**src/rtl/mmio_pkg.sv**
```systemverilog
// mmio_pkg: shared definitions for the MMIO slot master.
//   - ADDR_W       : slot register address width (4)
//   - state_t      : master FSM state encoding
//   - ERR_*        : resp_err encodings
//   - slot_err()   : folds the slot error inputs into a resp_err code
package mmio_pkg;

  localparam int ADDR_W = 4;

  typedef enum logic [2:0] {
    ST_IDLE      = 3'd0,
    ST_RD_ACCESS = 3'd1,
    ST_WR_PULSE  = 3'd2,
    ST_WR_WAIT   = 3'd3,
    ST_RESP      = 3'd4
  } state_t;

  localparam logic [1:0] ERR_OK      = 2'b00;
  localparam logic [1:0] ERR_SLVERR  = 2'b01;
  localparam logic [1:0] ERR_DECERR  = 2'b10;
  localparam logic [1:0] ERR_TIMEOUT = 2'b11;

  // A decode error means the slot never saw a valid register, so it
  // outranks anything the slot itself reports.
  function automatic logic [1:0] slot_err(input logic decode_error,
                                          input logic slave_error);
    if (decode_error)     return ERR_DECERR;
    else if (slave_error) return ERR_SLVERR;
    else                  return ERR_OK;
  endfunction

endpackage

```
**src/rtl/mmio_timeout_counter.sv**
```systemverilog
// mmio_timeout_counter: cycle counter used to bound how long the master
// waits for a slot to complete.
//   clk     in  : clock
//   arst_n  in  : asynchronous active-low reset (count -> 0)
//   clear   in  : restart the count at 0 (master entering an access)
//   enable  in  : count this cycle (master waiting on the slot)
//   expired out : this cycle's increment reaches LIMIT
// LIMIT is the number of enabled cycles allowed; legal range 1..65535.
module mmio_timeout_counter #(
  parameter int unsigned LIMIT = 255
) (
  input  logic clk,
  input  logic arst_n,
  input  logic clear,
  input  logic enable,
  output logic expired
);

  localparam logic [15:0] LAST = 16'(LIMIT - 1);

  logic [15:0] count_q, count_d;

  always_comb begin
    count_d = count_q;
    if (clear)       count_d = 16'd0;
    else if (enable) count_d = count_q + 16'd1;
  end

  // Flagged combinationally in the cycle whose increment lands on LIMIT,
  // so the master leaves the wait state exactly LIMIT waiting cycles
  // after the strobe went up.
  assign expired = enable && !clear && (count_q == LAST);

  always_ff @(posedge clk or negedge arst_n) begin
    if (!arst_n) count_q <= 16'd0;
    else         count_q <= count_d;
  end

endmodule

```
**src/rtl/mmio_slot_master.sv**
```systemverilog
// mmio_slot_master: converts a valid/ready request into slot strobes
// (chip_select/read/write) and returns a valid/ready response.
//   Requester side : req_valid/req_ready/req_write/req_addr/req_wdata,
//                    resp_valid/resp_ready/resp_rdata/resp_err
//   Slot side      : chip_select/read/write/addr/wr_data out,
//                    rd_data/rd_done/wr_done/slave_error/decode_error in
//   clk, arst_n    : clock, asynchronous active-low reset
// Optional build macro MMIO_SLOT_MASTER_TIMEOUT_EN adds a wait bound of
// TIMEOUT_CYCLES cycles (resp_err=11); without it the master waits forever.
module mmio_slot_master
  import mmio_pkg::*;
#(
  parameter int unsigned TIMEOUT_CYCLES = 255
) (
  input  logic              clk,
  input  logic              arst_n,
  input  logic              req_valid,
  output logic              req_ready,
  input  logic              req_write,
  input  logic [ADDR_W-1:0] req_addr,
  input  logic [31:0]       req_wdata,
  output logic              resp_valid,
  input  logic              resp_ready,
  output logic [31:0]       resp_rdata,
  output logic [1:0]        resp_err,
  output logic              chip_select,
  output logic              read,
  output logic              write,
  output logic [ADDR_W-1:0] addr,
  output logic [31:0]       wr_data,
  input  logic [31:0]       rd_data,
  input  logic              rd_done,
  input  logic              wr_done,
  input  logic              slave_error,
  input  logic              decode_error
);

  state_t            state_q, state_d;
  logic [ADDR_W-1:0] addr_q, addr_d;
  logic [31:0]       wr_data_q, wr_data_d;
  logic [31:0]       resp_rdata_q, resp_rdata_d;
  logic [1:0]        resp_err_q, resp_err_d;
  logic              req_ready_q, req_ready_d;
  logic              timeout_hit;
  logic [1:0]        rd_err;

  assign rd_err = slot_err(decode_error, slave_error);

`ifdef MMIO_SLOT_MASTER_TIMEOUT_EN
  logic to_clear, to_enable;

  assign to_clear  = (state_q == ST_IDLE) && req_valid && req_ready_q;
  assign to_enable = (state_q == ST_RD_ACCESS) || (state_q == ST_WR_WAIT);

  mmio_timeout_counter #(
    .LIMIT (TIMEOUT_CYCLES)
  ) u_timeout (
    .clk     (clk),
    .arst_n  (arst_n),
    .clear   (to_clear),
    .enable  (to_enable),
    .expired (timeout_hit)
  );
`else
  // No wait bound in this build. A zero TIMEOUT_CYCLES is outside the
  // legal range; it shows up as immediate timeouts instead of being
  // silently accepted.
  assign timeout_hit = (TIMEOUT_CYCLES == 0);
`endif

  always_comb begin
    state_d      = state_q;
    addr_d       = addr_q;
    wr_data_d    = wr_data_q;
    resp_rdata_d = resp_rdata_q;
    resp_err_d   = resp_err_q;

    case (state_q)
      ST_IDLE: begin
        if (req_valid && req_ready_q) begin
          addr_d       = req_addr;
          wr_data_d    = req_wdata;
          resp_rdata_d = 32'd0;
          resp_err_d   = ERR_OK;
          state_d      = req_write ? ST_WR_PULSE : ST_RD_ACCESS;
        end
      end
      ST_RD_ACCESS: begin
        // rd_done is checked first so a completion in the expiry cycle wins.
        if (rd_done) begin
          resp_err_d   = rd_err;
          resp_rdata_d = (rd_err == ERR_OK) ? rd_data : 32'd0;
          state_d      = ST_RESP;
        end else if (timeout_hit) begin
          resp_err_d   = ERR_TIMEOUT;
          resp_rdata_d = 32'd0;
          state_d      = ST_RESP;
        end
      end
      ST_WR_PULSE: begin
        // The write's error status is only meaningful during the pulse.
        resp_err_d   = rd_err;
        resp_rdata_d = 32'd0;
        state_d      = ST_WR_WAIT;
      end
      ST_WR_WAIT: begin
        if (wr_done) begin
          state_d = ST_RESP;
        end else if (timeout_hit) begin
          resp_err_d = ERR_TIMEOUT;
          state_d    = ST_RESP;
        end
      end
      ST_RESP: begin
        if (resp_ready) state_d = ST_IDLE;
      end
      default: state_d = ST_IDLE;
    endcase
  end

  // Registered so that req_ready stays low while reset is held and rises
  // on the first clock edge after release.
  assign req_ready_d = (state_d == ST_IDLE);

  always_ff @(posedge clk or negedge arst_n) begin
    if (!arst_n) begin
      state_q      <= ST_IDLE;
      addr_q       <= '0;
      wr_data_q    <= 32'd0;
      resp_rdata_q <= 32'd0;
      resp_err_q   <= ERR_OK;
      req_ready_q  <= 1'b0;
    end else begin
      state_q      <= state_d;
      addr_q       <= addr_d;
      wr_data_q    <= wr_data_d;
      resp_rdata_q <= resp_rdata_d;
      resp_err_q   <= resp_err_d;
      req_ready_q  <= req_ready_d;
    end
  end

  // Strobes decode straight from the state register, so they cannot
  // overlap and they clear the instant reset asserts.
  assign chip_select = (state_q == ST_RD_ACCESS) || (state_q == ST_WR_PULSE);
  assign read        = (state_q == ST_RD_ACCESS);
  assign write       = (state_q == ST_WR_PULSE);
  assign resp_valid  = (state_q == ST_RESP);
  assign req_ready   = req_ready_q;
  assign resp_rdata  = resp_rdata_q;
  assign resp_err    = resp_err_q;
  assign addr        = addr_q;
  assign wr_data     = wr_data_q;

endmodule

```
**config.mk**
```make
export PLATFORM = asap7
export DESIGN_NAME = mmio_slot_master
export DESIGN_NICKNAME = d
export VERILOG_FILES = /design/src/rtl/mmio_pkg.sv /design/src/rtl/mmio_timeout_counter.sv /design/src/rtl/mmio_slot_master.sv
export SDC_FILE = /design/constraint.sdc
export NUM_CORES = 1
export LEC_CHECK = 0
export BUFFER_PORTS_ARGS = -buffer_cell BUFx4_ASAP7_75t_R
export CAP_MARGIN = 20
export CORE_MARGIN = 1.5
export CORE_UTILIZATION = 40
export CORNER = TC
export CTS_BUF_LIST = BUFx16f_ASAP7_75t_R
export DETAILED_ROUTE_END_ITERATION = 16
export GPL_TIMING_DRIVEN = 0
export PLACE_DENSITY = 0.69
export SKIP_CTS_REPAIR_TIMING = 1
export SLEW_MARGIN = 25
export SYNTH_ARGS = -nofsm -noshare
export SYNTH_HDL_FRONTEND = slang
export SYNTH_HIERARCHICAL = 1
export SYNTH_MINIMUM_KEEP_SIZE = 0
export SYNTH_SLANG_ARGS = --single-unit
```
**constraint.sdc**
```tcl
# times in ps, capacitances in fF
create_clock -name clk -period 255 [get_ports clk]
set_input_delay 25.5 -clock clk [delete_from_list [all_inputs] [get_ports clk]]
set_output_delay 25.5 -clock clk [all_outputs]
set_load 0.5 [all_outputs]
```
; After elaboration in Yosys (flattened, before gate mapping)
; Index checks and enable logic that the tools add are counted.
[op_classes]
addsub = 0
multipliers = 0
n_div = 0
order_cmp = 0
n_eq_ne = 6
n_shift = 0
mux = 15
bitwise_logic = 0
reduce_logical = 8
[op_table]
columns = operator, count
row1 = $mux 32, 3
row2 = $pmux 32 s3, 1
row3 = $pmux 3 s5, 1
row4 = $mux 3, 4
row5 = $mux 2, 4
row6 = $eq 3x2->1 const B, 2
row7 = $logic_not 3->1, 2
row8 = $pmux 2 s3, 1
row9 = $eq 3x1->1 const B, 1
row10 = $eq 3x3->1 const B, 1
row11 = $reduce_and 3->1, 1
row12 = $reduce_bool 3->1, 1
row13 = $logic_not 2->1, 1
row14 = $ne 2x1->1 const B, 1
row15 = $ne 2x2->1 const B, 1
row16 = $reduce_and 2->1, 1
row17 = $logic_and 1x1->1, 1
row18 = $logic_or 1x1->1, 1
row19 = $mux 1, 1
[totals]
register_bits = 74
latch_bits = 0
ram_bits = 0
romBits = 0
input_bits = 77
out_inout_bits = 75
word_cells = 35
n_memories = 0

; Longest topological paths before layout
[depth]
ltp_word = 6
ltp_mapped = 8
depth_no_buf = 4

; Least setup slack after synthesis
; OpenSTA, ideal clock, no wires.
[synth_timing]
kind = flip-flop to flip-flop
start = reg state_q[1]
end = reg addr_q[0] (netlist: addr[0])
setup_time_ps = 18.7
t_arrival_ps = 225.2
setup_slack_ps = 11.1
path_stages_with_launch = 8
n_path_buf = 3
period_less_slack_ps = 243.9
path_cell_list = DFFASRHQNx1 > NAND2x2 > OR4x1 > BUFx6f > INVx4 > BUFx12f > BUFx12f > AO21x2
[synth_between]
elab_chain_len = 2
[synth_lines]
columns = item, line_no
row1 = "start, declared", mmio_slot_master.sv:38  ; state_t state_q, state_d;
row2 = "start signal, assigned", mmio_slot_master.sv:134  ; state_q <= state_d;
row3 = $logic_not 3->1, mmio_slot_master.sv:78  ; case (state_q)
row4 = $reduce_and 2->1 (no source line), n/a
row5 = "end signal, assigned", mmio_slot_master.sv:135  ; addr_q <= addr_d;
row6 = "end, declared", mmio_slot_master.sv:39  ; logic [ADDR_W-1:0] addr_q, addr_d;
; Every way passes these cells.
; A chain may end at the register's enable or synchronous reset.

; Final worst setup path
[layout_timing]
start = reg state_q[1]
end = reg wr_data_q[28] (netlist: wr_data[28])
[layout_between]
elab_chain_len = 2
[layout_lines]
columns = item, line_no
row1 = $logic_not 3->1, mmio_slot_master.sv:78
row2 = $reduce_and 2->1 (no source line), n/a
row3 = "end signal, assigned", mmio_slot_master.sv:136  ; wr_data_q <= wr_data_d;
row4 = "end, declared", mmio_slot_master.sv:40  ; logic [31:0] wr_data_q, wr_data_d;
; Every way passes these cells.

==> metrics.md <==
| Metric | Value |
|---|---|
| Outcome | complete, no violations |
| Net Sw Frac | 28.7% |
| Hold Crit Class | in2reg |
| Tmin final | 249 ps |
| Worst-skew pair later-pin latency | about 46 ps |
| WL final | about 1.2 mm |
| DR pass1 iterations | 3 |
| Pint | about 1.2 mW |
| CP max stage delay | about 53 ps |
| CP startpoint kind | register |
| Commonest non-fill, non-tap cell in the layout | BUFx4 |
| Slew Viols, Final | 0 |
| Overall Power | 1.65 mW |
| Setup WS post-layout | ~5.6 ps |
| Unique cell type count in the Yosys netlist | 26 |
| CTS clock-pin slew for the worst setup and hold paths | around 11 ps |
| Via count | 3644 |
| Worst slew margin | 41.8% |
| Crit Path Max Fanout | 10 |
| Clock Root Buffer | BUFx16f |
| Most frequent cells in the layout | 151 x BUFx4, 77 x INVx1, 74 x DFFASRHQNx1, 74 x TIEHIx1, 39 x AND2x2 |
| CTS Buf Count | 9 |
| Final Hold Vio Count | 0 |
| Static Leakage | 59.9 nW |
| First-pass GRT wire length | 1.85 mm |
| Final period utilization | 97.8% |
| Synthesized flop and latch total | 74 |
| Sequence of cells on the critical path | BUFx3 -> NAND2x2 -> OR4x1 -> BUFx6f -> INVx5 -> BUFx12f -> BUFx12f -> AO21x2 |
| Clock sinks | 74 |
| Post-DRT Antenna Nets | 0 |
| CP Class | reg2reg |
| Xor-xnor portion of the synthesized cell area | 0% |
| Mapped cell area | ~47 um^2 |
| Synth area leaders | DFFASRHQNx1 60%, AO32x1 8.7%, AND2x2 7.3% |
| Sequential area share after synthesis | between 50% and 60% |
| Final #Nets | 629 |
| Mapped Cells | 307 |
| Adder-Cell Fraction of Synth Area | 0% |
| Largest area contributor in the netlist | DFFASRHQNx1 |
| Sw Pwr | 0.475 mW |
| Post-synth top area share | 59.7% |
| Core area | roughly 110 um^2 |
| DRC errors left | 0 |
| Io pins | 152 |
| Max Freq | between 4000 and 5000 MHz |
| Area delta synth->final | 53.4% |
| Share of layout cells above drive strength 1 | between 40% and 50% |
| Compound-gate portion of the synthesized area | about 18% |
| Remaining Overflow, GRT | 0 |
| Place WS | -7.36 ps |
| Initial DRC Count | 69 |
| Worst Skew | 3.08 ps |
| Max Root-Sink Buffers | 2 |
| Setup violators final | 0 |
| Max VDD drop | 9.55 mV |
| # rows | 39 |
| CP max stage cell | DFFASRHQNx1 |
| Simple-gate share of the synthesized area | 10.1% |
| Die area | 191 um^2 |
| H-tree Lvls | 3 |
| Vias in the first global route | 3502 |
| DIE WIDTH | between 10 and 15 um |
| Synthesized area per cell | between 0.15 and 0.2 um^2 |
| GPL Wtd Cong | 0.547 |
| Sequential power share | between 20 and 30% |
| CTS tree | done |
| Most used cell, CP | BUFx12f |
| Power Density | 22900 nW/um^2 |
| Critical path capture point type | register |
| Actual slew at the worst max-slew pin | between 150 and 200 ps |
| Clk pwr share | 23.4% |
| Main combinational cell family by area after synthesis | compound AO/OA/AOI/OAI gates |
| Combinational share of power | 47.3% |
| ANT cells | 0 |
| Gr usage total | approximately 7.5% |
| Warnings, synthesis | 32 |
| Critical Path RT | 283 ps |
| Port Buffers | 151 |
| Vias per std cell | 5.75 |
| Max Cap Violations | 0 |
| Initial Utilization | 41.3% |
| Die height | roughly 14 um |
| Worst path arrival time | 277 ps |
| Avg WL per Cell | 1.85 um |
| Pin count of the biggest net entering global routing | 75 |
| DP HPWL | 929 um |
==> kinds of logic (layout without fill, tap and decap cells) <==
group                  count (synthesis)  count (layout)
AO/OA/AOI/OAI                         80              80
buffers and inverters                 99             275
flip-flops                            74              74
other                                  1              74
AND/OR/NAND/NOR                       53              53
==> final cells by class <==
cell class | instances | area (um^2)
Sequential cell | 74 | 28.1
Tie cell | 74 | 3.24
Buffer | 19 | 2.16
Fill cell | 616 | 41.7
Inverter | 80 | 3.62
Multi-Input combinational cell | 133 | 13.2
Clock inverter | 6 | 0.350
Tap cell | 78 | 2.27
Timing Repair Buffer | 161 | 16.3
Clock buffer | 9 | 2.89
==> sequential cells by signal, indices dropped and copies added, names as in the netlist <==
name and count:
req_ready 1, addr 4, resp_rdata 32, state_q 3, resp_err 2, wr_data 32
==> final timing paths <==
kind	slack [ps]	from	cells past startpoint	end
min in group asynchronous	11	arst_n	1	resp_rdata[8]
min reg2reg	71	resp_rdata[31]	2	resp_rdata[31]
max reg2reg	6	state_q[1]	8	wr_data[28]
max in group asynchronous	195	arst_n	1	state_q[1]
max	6	state_q[1]	8	wr_data[28]
min	7	req_wdata[11]	2	wr_data[11]
==> per-layer routing <==
layer	wire length (um)	vias up	global-route usage (%)
M6	0	0	0
M2	411	1896	15.6
M7	0	-	0
M5	71	0	3.56
M4	187	71	5.37
M3	500	273	12.9
M1	-	1404	-
==> worst max-delay path: cells and delay by family (launching register included) <==
| family | cells | cell delay [ps] |
|---|---|---|
| buffers and inverters | 5 | 98 |
| DFF | 1 | 53 |
| and+or+nand+nor | 2 | 53 |
| AOI/OAI and AO/OA | 1 | 21 |
==> power groups by stage <==
stage / sequential [mW] / combinational, mW / clock (mW)
2_1_floorplan: 0.490 / 0.457 / 0
3_3_place_gp: 0.494 / 0.743 / 0
3_5_place_dp: 0.495 / 0.750 / 0
4_1_cts: 0.491 / 0.754 / 0.392
5_1_grt: 0.491 / 0.825 / 0.405
6_report: 0.486 / 0.781 / 0.386
==> Yosys cell counts, drive strengths merged <==
cell,count
INV,80
TIEHI,1
NAND2,2
AND4,1
AND2,39
AO22,1
OR4,2
OR3,1
AO32,35
OA211,1
OR2,3
BUF,19
OA21,3
DFFASRHQN,74
AOI211,1
NOR2,2
AO21,39
AND5,1
AND3,2
==> stage by stage <==
stage | hold slack [ps] | TNS (ps) | util, % | instance area, um^2 | cells
after floorplan | 4.34 | 0 | - | 50.2 | 380
after global placement | 56.7 | -112 | 59.7 | 67.9 | 609
after detailed placement | 57.1 | -214 | 59.7 | 67.9 | 609
after CTS | 6.28 | -328 | 62.5 | 71.1 | 624
after global routing | 5.60 | -0.522 | 63.4 | 72.1 | 634
final | 7.40 | 0 | 63.4 | 72.1 | 634
(Power assumes the default switching activity.)
